### src/rtl/button_debounce_bank.sv
// Multi-channel button debouncer with a shared sample-tick prescaler and press/release pulses.
// Define DEB_AUTOREPEAT_EN to add per-channel auto-repeat press pulses while a button is held.
module button_debounce_bank #(
    parameter int              N_CH         = 5,
    parameter int              SAMPLE_DIV   = 100000,
    parameter int              STABLE_TICKS = 8,
    parameter logic [N_CH-1:0] IN_INVERT    = '0,
    parameter int              REPEAT_DELAY = 40,
    parameter int              REPEAT_RATE  = 10
) (
    input  logic            clk,
    input  logic            rst_n,
    input  logic [N_CH-1:0] btn_in,
    output logic [N_CH-1:0] btn_level,
    output logic [N_CH-1:0] btn_press,
    output logic [N_CH-1:0] btn_release,
    output logic            any_press
);

    localparam int              DIV_W   = (SAMPLE_DIV > 1) ? $clog2(SAMPLE_DIV) : 1;
    localparam logic [DIV_W-1:0] DIV_MAX = DIV_W'(SAMPLE_DIV - 1);
    localparam int              CNT_W   = $clog2(STABLE_TICKS + 1);
    localparam logic [CNT_W-1:0] CNT_MAX = CNT_W'(STABLE_TICKS - 1);

    logic [N_CH-1:0]  meta_q;
    logic [N_CH-1:0]  sync_q;
    logic [DIV_W-1:0] div_q, div_d;
    logic             tick;
    logic [CNT_W-1:0] cnt_q [N_CH];
    logic [CNT_W-1:0] cnt_d [N_CH];
    logic [N_CH-1:0]  btn_level_q, btn_level_d;
    logic [N_CH-1:0]  rise_d;
    logic [N_CH-1:0]  btn_press_q, btn_press_d;
    logic [N_CH-1:0]  btn_release_q, btn_release_d;
    logic             any_press_q, any_press_d;

    always_comb begin
        tick  = (div_q == DIV_MAX);
        div_d = tick ? '0 : div_q + 1'b1;
    end

    always_comb begin
        // NOTE: every output of this block gets a default first so no path leaves it unassigned (no latches).
        for (int i = 0; i < N_CH; i++) begin
            cnt_d[i]         = cnt_q[i];
            btn_level_d[i]   = btn_level_q[i];
            rise_d[i]        = 1'b0;
            btn_release_d[i] = 1'b0;
            if (tick) begin
                if (sync_q[i] != btn_level_q[i]) begin
                    if (cnt_q[i] == CNT_MAX) begin
                        btn_level_d[i]   = sync_q[i];
                        cnt_d[i]         = '0;
                        rise_d[i]        = sync_q[i];
                        btn_release_d[i] = ~sync_q[i];
                    end else begin
                        cnt_d[i] = cnt_q[i] + 1'b1;
                    end
                end else begin
                    // Agreement with the accepted level means the input bounced back.
                    cnt_d[i] = '0;
                end
            end
        end
    end

`ifdef DEB_AUTOREPEAT_EN
    localparam int              REP_W      = $clog2(REPEAT_DELAY + 1);
    localparam logic [REP_W-1:0] REP_LAST   = REP_W'(REPEAT_DELAY - 1);
    localparam logic [REP_W-1:0] REP_RELOAD = REP_W'(REPEAT_DELAY - REPEAT_RATE);

    logic [REP_W-1:0] rep_q [N_CH];
    logic [REP_W-1:0] rep_d [N_CH];
    logic [N_CH-1:0]  rep_fire;

    always_comb begin
        for (int i = 0; i < N_CH; i++) begin
            rep_d[i]    = rep_q[i];
            rep_fire[i] = 1'b0;
            // Cleared while released, on the press edge and on the release edge.
            if (!btn_level_q[i] || !btn_level_d[i]) begin
                rep_d[i] = '0;
            end else if (tick) begin
                if (rep_q[i] == REP_LAST) begin
                    rep_fire[i] = 1'b1;
                    rep_d[i]    = REP_RELOAD;
                end else begin
                    rep_d[i] = rep_q[i] + 1'b1;
                end
            end
        end
    end

    always_ff @(posedge clk or negedge rst_n) begin
        if (!rst_n) begin
            for (int i = 0; i < N_CH; i++) rep_q[i] <= '0;
        end else begin
            for (int i = 0; i < N_CH; i++) rep_q[i] <= rep_d[i];
        end
    end

    assign btn_press_d = rise_d | rep_fire;
`else
    assign btn_press_d = rise_d;
`endif

    assign any_press_d = |btn_press_d;

    // NOTE: sequential state uses non-blocking assignments so every flop samples pre-edge values.
    always_ff @(posedge clk or negedge rst_n) begin
        if (!rst_n) begin
            meta_q        <= '0;
            sync_q        <= '0;
            div_q         <= '0;
            btn_level_q   <= '0;
            btn_press_q   <= '0;
            btn_release_q <= '0;
            any_press_q   <= 1'b0;
            // NOTE: the counter array is a handful of flops, not RAM, so resetting it costs nothing.
            for (int i = 0; i < N_CH; i++) cnt_q[i] <= '0;
        end else begin
            meta_q        <= btn_in ^ IN_INVERT;
            sync_q        <= meta_q;
            div_q         <= div_d;
            btn_level_q   <= btn_level_d;
            btn_press_q   <= btn_press_d;
            btn_release_q <= btn_release_d;
            any_press_q   <= any_press_d;
            for (int i = 0; i < N_CH; i++) cnt_q[i] <= cnt_d[i];
        end
    end

    assign btn_level   = btn_level_q;
    assign btn_press   = btn_press_q;
    assign btn_release = btn_release_q;
    assign any_press   = any_press_q;

endmodule

### config.mk
export PLATFORM = ihp-sg13g2
export DESIGN_NAME = button_debounce_bank
export DESIGN_NICKNAME = d
export VERILOG_FILES = /design/src/rtl/button_debounce_bank.sv
export SDC_FILE = /design/constraint.sdc
export NUM_CORES = 1
export LEC_CHECK = 0
export BUFFER_PORTS_ARGS = -buffer_cell sg13g2_buf_2
export CAP_MARGIN = 20
export CORE_ASPECT_RATIO = 0.75
export CORE_UTILIZATION = 55
export CTS_BUF_LIST = sg13g2_buf_2
export CTS_CLUSTER_DIAMETER = 60
export CTS_CLUSTER_SIZE = 6
export DETAILED_ROUTE_END_ITERATION = 10
export GPL_TIMING_DRIVEN = 1
export PLACE_DENSITY = 0.77
export REMOVE_ABC_BUFFERS = 1
export SETUP_SLACK_MARGIN = 0.1
export SYNTH_ARGS = -nofsm -noshare
export SYNTH_HDL_FRONTEND = slang
export SYNTH_SLANG_ARGS = --single-unit
### constraint.sdc
create_clock -name clk -period 3.2 [get_ports clk]
set_input_delay 0.48 -clock clk [delete_from_list [all_inputs] [get_ports clk]]
set_output_delay 0.48 -clock clk [all_outputs]
set_load 0.01 [all_outputs]
==> results of run 1 <==
-- cells in the mapped netlist, drive strengths merged (8+ instances only) --
| library cell | number |
|---|---|
| o21ai | 28 |
| nand2b | 14 |
| nor3 | 11 |
| nor2b | 12 |
| a21oi | 11 |
| nand3 | 11 |
| dfrbpq | 63 |
| nand2 | 22 |
| nor2 | 16 |
| xnor2 | 8 |
-- worst paths after layout --
kind | slack (ns) | from | depth (start not counted) | endpoint
hold reg to reg | 0.20 | meta_q[1] | 0 | sync_q[1]
max in group asynchronous | 2.12 | rst_n | 4 | div_q[16]
setup reg to reg | 1.45 | div_q[1] | 8 | cnt_q[5]
min in group asynchronous | 0.37 | rst_n | 1 | btn_release[1]
hold / removal | 0.20 | meta_q[1] | 0 | sync_q[1]
setup / recovery | 1.45 | div_q[1] | 8 | cnt_q[5]
-- flip-flops by register name, indices dropped and copies added, names as in the netlist --
register / flops
sync_q: 5
btn_release: 5
meta_q: 5
btn_level: 5
div_q: 17
btn_press: 5
cnt_q: 20
any_press: 1
-- metal layers --
layer	wire length, um	up-vias	track usage	share of wire
Metal1	-	1018	-	-
Metal2	4030	828	0.163	0.55
Metal3	3110	40	0.101	0.42
Metal4	177	0	0	0.024
Metal5	0	-	0	0
-- metrics by stage --
step | hold WS [ns] | instances | util
after global routing | 0.182 | 300 | 0.622
after floorplan | 0.184 | 244 | -
final | 0.199 | 300 | 0.622
after global placement | 0.184 | 282 | 0.604
after detailed placement | 0.188 | 282 | 0.604
after CTS | 0.202 | 300 | 0.622
-- power groups by stage --
stage | Sequential (mW) | Combinational [mW] | Clock, mW
global placement | 1.07 | 0.0212 | 0
global route | 1.06 | 0.0240 | 0.305
detailed placement | 1.07 | 0.0217 | 0
CTS | 1.06 | 0.0217 | 0.273
floorplan | 1.07 | 0.00636 | 0
finish | 1.06 | 0.0214 | 0.264
-- cell usage in the layout, fill, tap and decap left out --
master,synthesis,layout
xor2_1,7,7
and4_1,1,1
nor4_2,6,6
nor3_1,6,6
a22oi_1,1,1
nand2_1,22,22
or2_1,1,1
nor3_2,5,5
and2_1,6,6
nor2_1,16,16
mux2_1,6,6
dfrbpq_1,63,63
o21ai_1,28,28
a21oi_1,11,11
nand4_1,7,7
xnor2_1,8,8
inv_1,3,4
or3_1,1,1
nand3b_1,6,6
buf_1,1,16
nor4_1,1,1
nand3_1,11,11
nand2b_1,14,14
nor2b_1,12,12
and3_1,2,2
buf_2,0,39
-- cell families (layout without fill, tap and decap cells) --
group | after synthesis | count (layout)
and+or+nand+nor | 117 | 117
muxes | 6 | 6
AOI/OAI and AO/OA | 40 | 40
DFF | 63 | 63
buffers and inverters | 8 | 59
xor gates and xnor gates | 15 | 15
-- cell type report --
class | instances | area (um^2)
fill | 442 | 3300
clock buffer | 17 | 154
inverter | 3 | 16.3
multi-input combinational | 178 | 1850
clock inverter | 1 | 5.44
timing repair buffer | 38 | 316
sequential | 63 | 3090
==> flow_metrics.py, run 1 <==
metrics = {
    "global_routing": {
        "overflow": 0,
        "grt_first_pass_wirelength_mm": 12.1,
        "first_global_vias": 2009,
        "antenna_found_initial": 0,
        "track_usage": 0.0640,
        "grt_max_degree": 17,
    },
    "detailed_routing": {
        "first_pass_iters": 4,
        "wire_per_inst_um": 24.4,
        "wl_mm": 7.31,
        "drc_errors": 0,
        "vias": 1886,
        "ant_nets": 0,
        "viasPerCell": 6.29,
        "drt_iter0_markers": 128,
    },
    "worst_setup_path": {
        "path_class": "reg2reg",
        "max_stage_delay_ns": 0.39,
        "worstPathCellList": "nand4_1 -> nor3_2 -> nand4_1 -> buf_1 -> buf_1 -> buf_1 -> o21ai_1 -> o21ai_1",
        "required_ns": 3.40,
        "crit_family": "simple AND/OR/NAND/NOR gates",
        "cp-end-kind": "register",
        "path_buf_inv": 3,
        "crit_slowest_cell": "nand4_1",
        "crit_arrival_ns": 1.95,
        "worst-path-max-fanout": 8,
        "worst_setup_path_start_kind": "register",
        "cpMostUsedCell": "buf_1",
    },
    "floorplan": {
        "num_tap_cells": 0,
        "ioPinCount": 23,
        "die-width_um": 145,
        "die_y_um": 118,
        "row_count": 21,
        "dieArea_um2": 17100,
        "core_area_um2": 8730,
        "start_util": 0.575,
    },
    "worst_hold_path": {
        "worst_hold_path_type": "reg2reg",
    },
    "clocking": {
        "ctsHoldBuffers": 0,
        "cts_buffer_depth": 2,
        "ctsResizeCount": 0,
        "cts.sinks": 63,
        "cts_tree": "done",
        "cts_buffers": 17,
        "clockRootBuffer": "buf_2",
        "path_clk_slew_ns": 0.05,
        "cts_setup_buffers": 0,
        "clk_latency_ns": 0.31,
        "ctsHtreeMaxLevel": 4,
    },
    "logic_synthesis": {
        "seq_area_frac_synth": 0.615,
        "synth_compound_area_frac": 0.0727,
        "synth_top_area_frac": 0.615,
        "synth_comb_area_leader": "simple AND/OR/NAND/NOR gates",
        "synthFlopType": "dfrbpq_1",
        "muxShareOfSynthArea": 0.0217,
        "synth_area_leaders": "dfrbpq_1, o21ai_1, nand2_1, nor4_2, nand2b_1",
        "syn_area_um2": 5020,
        "synthSimpleGateAreaFrac": 0.231,
        "synthesis.yosys.warnings": 1,
        "synth_largest_area_cell": "dfrbpq_1",
        "ys_ff_latch": 63,
        "ys_types": 26,
        "synth-xor-area-share": 0.0434,
        "syn_inst": 249,
        "syn_area_per_cell_um2": 20.1,
    },
    "power_and_ir_drop": {
        "combPwrFrac": 0.016,
        "p_leak_nw": 229,
        "power.internal_mw": 1.17,
        "power.share.switching": 0.132,
        "power_density_nw_per_um2": 248,
        "p_sw_uw": 177,
        "ir_drop_mv": 3.25,
        "p_clk_frac": 0.196,
        "power_frac_seq": 0.788,
        "power_mw": 1.34,
    },
    "layout": {
        "area_growth_pct": 8.17,
        "drive_gt1_frac": 0.167,
        "fin_area_um2": 5430,
        "diodes": 0,
        "fin_nets": 308,
    },
    "placement": {
        "post-dp-hpwl_mm": 5.42,
        "pre_cts_ws_ns": 1.45,
        "portBuffers": 22,
        "gp_congestion": 0.462,
        "placed_area_um2": 5270,
    },
    "sta": {
        "worst_pin_slew_ns": 0.402,
        "period_share": 0.547,
        "setup_viol": 0,
        "hold_violations": 0,
        "final.min_clock_period_ns": 1.75,
        "rsz0062_at_grt": "false",
        "timing.fmax_mhz": 571,
        "fin_setup_tns_ns": 0,
        "skew_ns": 0.00739,
        "relSlewSlack": 0.840,
        "drv_fanout": 1,
        "setup_slack_ns": 1.45,
        "final_max_slew_viol_count": 0,
    },
    "outcome": {
        "violations": "fanout limit",
        "status": "complete, but fails checks",
    },
    "flow_run": {
        "drv_cap": 0,
    },
}
(Power assumes the default switching activity.)
==> run 2, diff against run 1 <==
Settings changed: ABC_AREA from default to 1, PLACE_DENSITY 0.77 to 0.78.
Clock period 3.2 ns to 1.65 ns, I/O delays scaled along.
==> flow_metrics.py, run 2 <==
metrics = {
    "logic_synthesis": {
        "synth_area_leaders": "dfrbpq_1, inv_1, nor2_1, nor3_1, xnor2_1",
        "synth_largest_area_cell": "dfrbpq_1",
        "syn_area_per_cell_um2": 18.9,
        "synthFlopType": "dfrbpq_1",
        "seq_area_frac_synth": 0.661,
        "syn_inst": 247,
        "syn_area_um2": 4670,
        "synthesis.yosys.warnings": 1,
        "synth_top_area_frac": 0.661,
        "netlist_top_cells_count": "dfrbpq_1, inv_1, nor2_1",
        "ys_ff_latch": 63,
        "ys_types": 19,
        "yosysMostFrequentCell": "dfrbpq_1",
    },
    "layout": {
        "mostFrequentLayoutCell": "dfrbpq_1",
        "fillers": 375,
        "top_register": "cnt_q",
        "largest_register_ffs": 20,
        "final_cell_mix": "dfrbpq_1, inv_1, buf_2, buf_1, nor2_1",
        "drive_gt1_frac": 0.171,
        "area_growth_pct": 15.5,
        "fin_nets": 329,
        "diodes": 0,
        "fin_cells": 321,
        "top_regs": "cnt_q: 20 flops, div_q: 17 flops",
    },
    "power_and_ir_drop": {
        "power_frac_seq": 0.783,
        "power.internal_mw": 2.27,
        "power.share.switching": 0.136,
        "p_clk_frac": 0.201,
        "combPwrFrac": 0.017,
        "power_density_nw_per_um2": 487,
        "p_sw_uw": 356,
        "ir_drop_mv": 3.26,
        "p_leak_nw": 191,
    },
    "worst_setup_path": {
        "cpMostUsedCell": "nor3_2",
        "worst_setup_path_start_kind": "register",
        "r2r_end": "any_press",
        "crit_arrival_ns": 1.71,
        "crit_family": "simple AND/OR/NAND/NOR gates",
        "cp-end-kind": "register",
        "path_class": "reg2reg",
        "critical_path.startpoint": "div_q[14]",
        "rrSetupSlack_ns": 0.14,
        "worst-path-max-fanout": 8,
        "max_stage_delay_ns": 0.23,
        "timing.rr.start": "div_q[14]",
        "reg2regPathDepth": 10,
        "crit_slowest_cell": "dfrbpq_1",
        "worstPathCellList": "nor4_1 -> nand3_1 -> nor3_2 -> nand2_1 -> buf_4 -> nor3_2 -> nand3_1 -> nor3_2 -> nor2_1 -> nand2_1",
        "required_ns": 1.85,
        "path_buf_inv": 1,
    },
    "floorplan": {
        "core_area_um2": 8020,
        "die-width_um": 141,
        "die_y_um": 115,
        "dieArea_um2": 16200,
        "num_tap_cells": 0,
        "ioPinCount": 23,
        "row_count": 20,
        "start_util": 0.582,
    },
    "detailed_routing": {
        "first_pass_iters": 4,
        "ant_nets": 0,
        "viasPerCell": 5.95,
        "drc_errors": 0,
        "drt_iter0_markers": 156,
        "vias": 1909,
        "wire_per_inst_um": 22.5,
        "wl_mm": 7.23,
    },
    "sta": {
        "skew_ns": 0.0110,
        "period_share": 0.916,
        "final_max_slew_viol_count": 0,
        "fin_setup_tns_ns": 0,
        "rsz0062_at_grt": "true",
        "setup_viol": 0,
        "drv_fanout": 1,
        "hold_violations": 0,
        "relSlewSlack": 0.906,
        "timing.fmax_mhz": 662,
        "worst_pin_slew_ns": 0.234,
        "final.min_clock_period_ns": 1.51,
    },
    "flow_run": {
        "drv_cap": 0,
    },
    "clocking": {
        "path_clk_slew_ns": 0.06,
        "clk_latency_ns": 0.31,
        "cts_buffers": 17,
        "cts_tree": "done",
        "cts.sinks": 63,
        "ctsHtreeMaxLevel": 4,
        "cts_buffer_depth": 2,
        "clockRootBuffer": "buf_2",
    },
    "global_routing": {
        "grt_first_pass_wirelength_mm": 11.5,
        "first_global_vias": 1959,
        "antenna_found_initial": 0,
        "overflow": 0,
        "track_usage": 0.0652,
        "grt_max_degree": 17,
    },
    "placement": {
        "post-dp-hpwl_mm": 5.06,
        "portBuffers": 22,
        "placed_cells": 293,
        "gp_congestion": 0.471,
    },
    "worst_hold_path": {
        "worst_hold_path_type": "in2async",
    },
    "outcome": {
        "status": "complete, but fails checks",
        "violations": "fanout limit",
    },
}
## run 2: cell types whose count changed in the layout (fill, tap and decap cells not counted), sizes merged, moves of 7 or more
cell    delta
o21ai     -19
inv       +42
buf       +15
nor3      +10
nand2     -12
nand2b     -7
nor2      +10
## run 2: routing by layer
metal   share of wire  vias up  global-route usage  wire length (um)
Metal3           0.43       26               0.100              3120
Metal4          0.014        0             0.00179               102
Metal1              -     1011                   -                 -
Metal5              0        -                   0                 0
Metal2           0.55      872               0.168              4000
## run 2: layout make-up
| type | count | area [um^2] | area share |
|---|---|---|---|
| Clock buffer | 17 | 154 | 0.0286 |
| Clock inverter | 1 | 5.44 | 0.00101 |
| Multi-Input combinational cell | 137 | 1370 | 0.255 |
| Timing Repair Buffer | 58 | 524 | 0.0973 |
| Sequential cell | 63 | 3090 | 0.573 |
| Inverter | 45 | 245 | 0.0454 |
## run 2: metrics by stage
stage	area (um^2)	power (mW)	util	setup slack, ns	hold slack, ns
floorplan	4650	2.09	-	0.193	0.184
global placement	5040	2.12	0.629	0.115	0.185
detailed placement	5040	2.12	0.629	0.0717	0.184
CTS	5230	2.62	0.652	0.108	0.000699
global route	5390	2.70	0.672	0.0273	0.132
finish	5390	2.62	0.672	0.139	0.170
## run 2: worst max-delay path by stage
stage           endpoint  slack, ns  cells past startpoint
6_report       any_press       0.14                     10
3_5_place_dp   any_press       0.07                     10
4_1_cts        any_press       0.11                     10
2_1_floorplan  div_q[16]       0.19                      9
3_3_place_gp   any_press       0.11                     10
5_1_grt        any_press       0.03                     11
## run 2: what timing repair did
item / CTS / global route
pin swaps: 1 / 6
gates resized for setup: 2 / 9
gates cloned: 0 / 0
setup endpoints to repair: 1 / 19
hold buffers: 0 / 5
setup buffers: 1 / 4
hold endpoints to repair: 0 / 5
## run 2: kinds of logic (layout without fill, tap and decap cells)
logic type                after synthesis  count (layout)  share of synthesized area
AOI/OAI and AO/OA                      26              26                     0.0564
xor gates and xnor gates               12              12                     0.0373
buffers and inverters                  47             121                     0.0556
DFF                                    63              63                      0.661
and+or+nand+nor                        99              99                      0.190
## run 2: power groups by stage
stage	logic (mW)	registers, mW	clock network (mW)
after floorplan	0.00723	2.08	0
after global placement	0.0362	2.08	0
after detailed placement	0.0362	2.08	0
after CTS	0.0368	2.05	0.534
after global routing	0.0482	2.05	0.598
final	0.0438	2.05	0.527
==> run 3, diff against run 2 <==
Settings changed: ABC_AREA 1 to default, CORE_UTILIZATION 55 to 42, HOLD_SLACK_MARGIN from default to 0.12, PLACE_DENSITY 0.78 to default.
==> flow_metrics.py, run 3 (synthesis results as in run 1) <==
metrics = {
    "detailed_routing": {
        "wire_per_inst_um": 23.0,
        "viasPerCell": 6.14,
        "drt_iter0_markers": 69,
        "first_pass_iters": 4,
        "wl_mm": 7.14,
        "drc_errors": 0,
        "vias": 1910,
        "ant_nets": 0,
    },
    "worst_hold_path": {
        "worstHoldEndpoint": "sync_q[4]",
        "hp-start": "meta_q[4]",
        "min_delay_path_depth": 0,
        "worst_hold_path_type": "reg2reg",
    },
    "layout": {
        "fin_area_um2": 5560,
        "top_register": "cnt_q",
        "fin_nets": 319,
        "diodes": 0,
        "final_cell_mix": "dfrbpq_1, buf_2, o21ai_1, nand2_1, buf_1",
        "fin_cells": 311,
        "area_growth_pct": 10.8,
        "mostFrequentLayoutCell": "dfrbpq_1",
        "top_regs": "cnt_q: 20 flops, div_q: 17 flops",
        "drive_gt1_frac": 0.170,
        "largest_register_ffs": 20,
    },
    "floorplan": {
        "start_util": 0.440,
        "core_area_um2": 11400,
        "dieArea_um2": 20900,
        "die-width_um": 161,
        "row_count": 24,
        "die_y_um": 130,
        "num_tap_cells": 0,
        "ioPinCount": 23,
    },
    "sta": {
        "setup_slack_ns": 0.294,
        "timing.fmax_mhz": 738,
        "final.min_clock_period_ns": 1.36,
        "skew_ns": 0.00936,
        "fin_setup_tns_ns": 0,
        "rsz0062_at_grt": "false",
        "relSlewSlack": 0.907,
        "drv_fanout": 1,
        "final_max_slew_viol_count": 0,
        "setup_viol": 0,
        "hold_violations": 0,
        "worst_pin_slew_ns": 0.232,
        "period_share": 0.822,
    },
    "clocking": {
        "cts_tree": "done",
        "cts_buffer_depth": 2,
        "ctsHtreeMaxLevel": 4,
        "clockRootBuffer": "buf_2",
        "cts.sinks": 63,
        "cts_buffers": 17,
        "path_clk_slew_ns": 0.06,
        "clk_latency_ns": 0.32,
    },
    "worst_setup_path": {
        "crit_arrival_ns": 1.55,
        "worstPathCellList": "nand4_1 -> buf_2 -> nor3_2 -> nand4_1 -> buf_2 -> buf_1 -> o21ai_1 -> o21ai_1",
        "path_buf_inv": 3,
        "worst_setup_path_start_kind": "register",
        "crit_slowest_cell": "dfrbpq_1",
        "cp-end-kind": "register",
        "crit_family": "buffers and inverters",
        "required_ns": 1.85,
        "reg2regPathDepth": 8,
        "r2r_end": "cnt_q[13]",
        "timing.rr.start": "div_q[0]",
        "worst-path-max-fanout": 8,
        "path_class": "reg2reg",
        "rrSetupSlack_ns": 0.29,
        "max_stage_delay_ns": 0.25,
    },
    "outcome": {
        "status": "complete, but fails checks",
        "violations": "fanout limit",
    },
    "power_and_ir_drop": {
        "power_density_nw_per_um2": 472,
        "p_leak_nw": 389,
        "ir_drop_mv": 4.81,
    },
    "placement": {
        "post-dp-hpwl_mm": 5.15,
        "placed_area_um2": 5300,
        "pre_cts_ws_ns": 0.220,
        "gp_congestion": 0.475,
        "portBuffers": 22,
        "placed_cells": 286,
    },
    "global_routing": {
        "antenna_found_initial": 0,
        "track_usage": 0.0498,
        "overflow": 0,
        "grt_max_degree": 17,
        "first_global_vias": 2005,
        "grt_first_pass_wirelength_mm": 11.9,
    },
    "flow_run": {
        "drv_cap": 0,
    },
}
## run 3: changes by cell type in the layout (fill, tap and decap cells not counted), sizes merged, moves of 6 or more
cell    before  now
buf         70   61
inv         46    4
and2         0    6
nor2        26   16
nand2b       7   14
nor3        21   11
nand2       10   22
mux2         0    6
o21ai        9   28
## run 3: cell type report
type / instances / area, um^2
flip-flops and latches: 63 / 3090
inverters: 3 / 16.3
multi-input cells: 178 / 1850
repair buffers: 49 / 446
clock inverters: 1 / 5.44
fillers: 649 / 5850
clock buffers: 17 / 154
## run 3: how the worst max path moves through the flow
stage,from,end,slack (ns),cells after the start
finish,div_q[0],cnt_q[13],0.29,8
global route,div_q[0],cnt_q[10],0.15,8
CTS,div_q[0],btn_release[2],0.20,6
detailed placement,div_q[0],cnt_q[10],0.22,7
global placement,div_q[0],cnt_q[9],0.30,7
floorplan,div_q[1],btn_level[0],-0.55,5
## run 3: per-layer routing
layer   up-vias  GRT usage  wire (um)
Metal5        -          0          0
Metal4        0          0         74
Metal1     1038          -          -
Metal3       25     0.0870       3390
Metal2      847      0.115       3680
## run 3: where the power goes
part	total [mW]	switching (mW)	internal, mW
Sequential	2.05	0.00349	2.05
Combinational	0.0504	0.0297	0.0207
Clock	0.523	0.321	0.201
## run 3: what timing repair did
action / CTS / global route
hold endpoints to repair: 5 / 0
hold buffers: 5 / 0
gates resized for setup: 0 / 1
setup endpoints to repair: 0 / 18
setup buffers: 0 / 2
## run 3: stage by stage
step	utilization	total power, mW	hold WS (ns)
finish	0.487	2.62	0.190
global route	0.487	2.71	0.197
CTS	0.486	2.64	0.194
detailed placement	0.464	2.13	0.185
global placement	0.464	2.13	0.184
floorplan	-	2.09	0.184
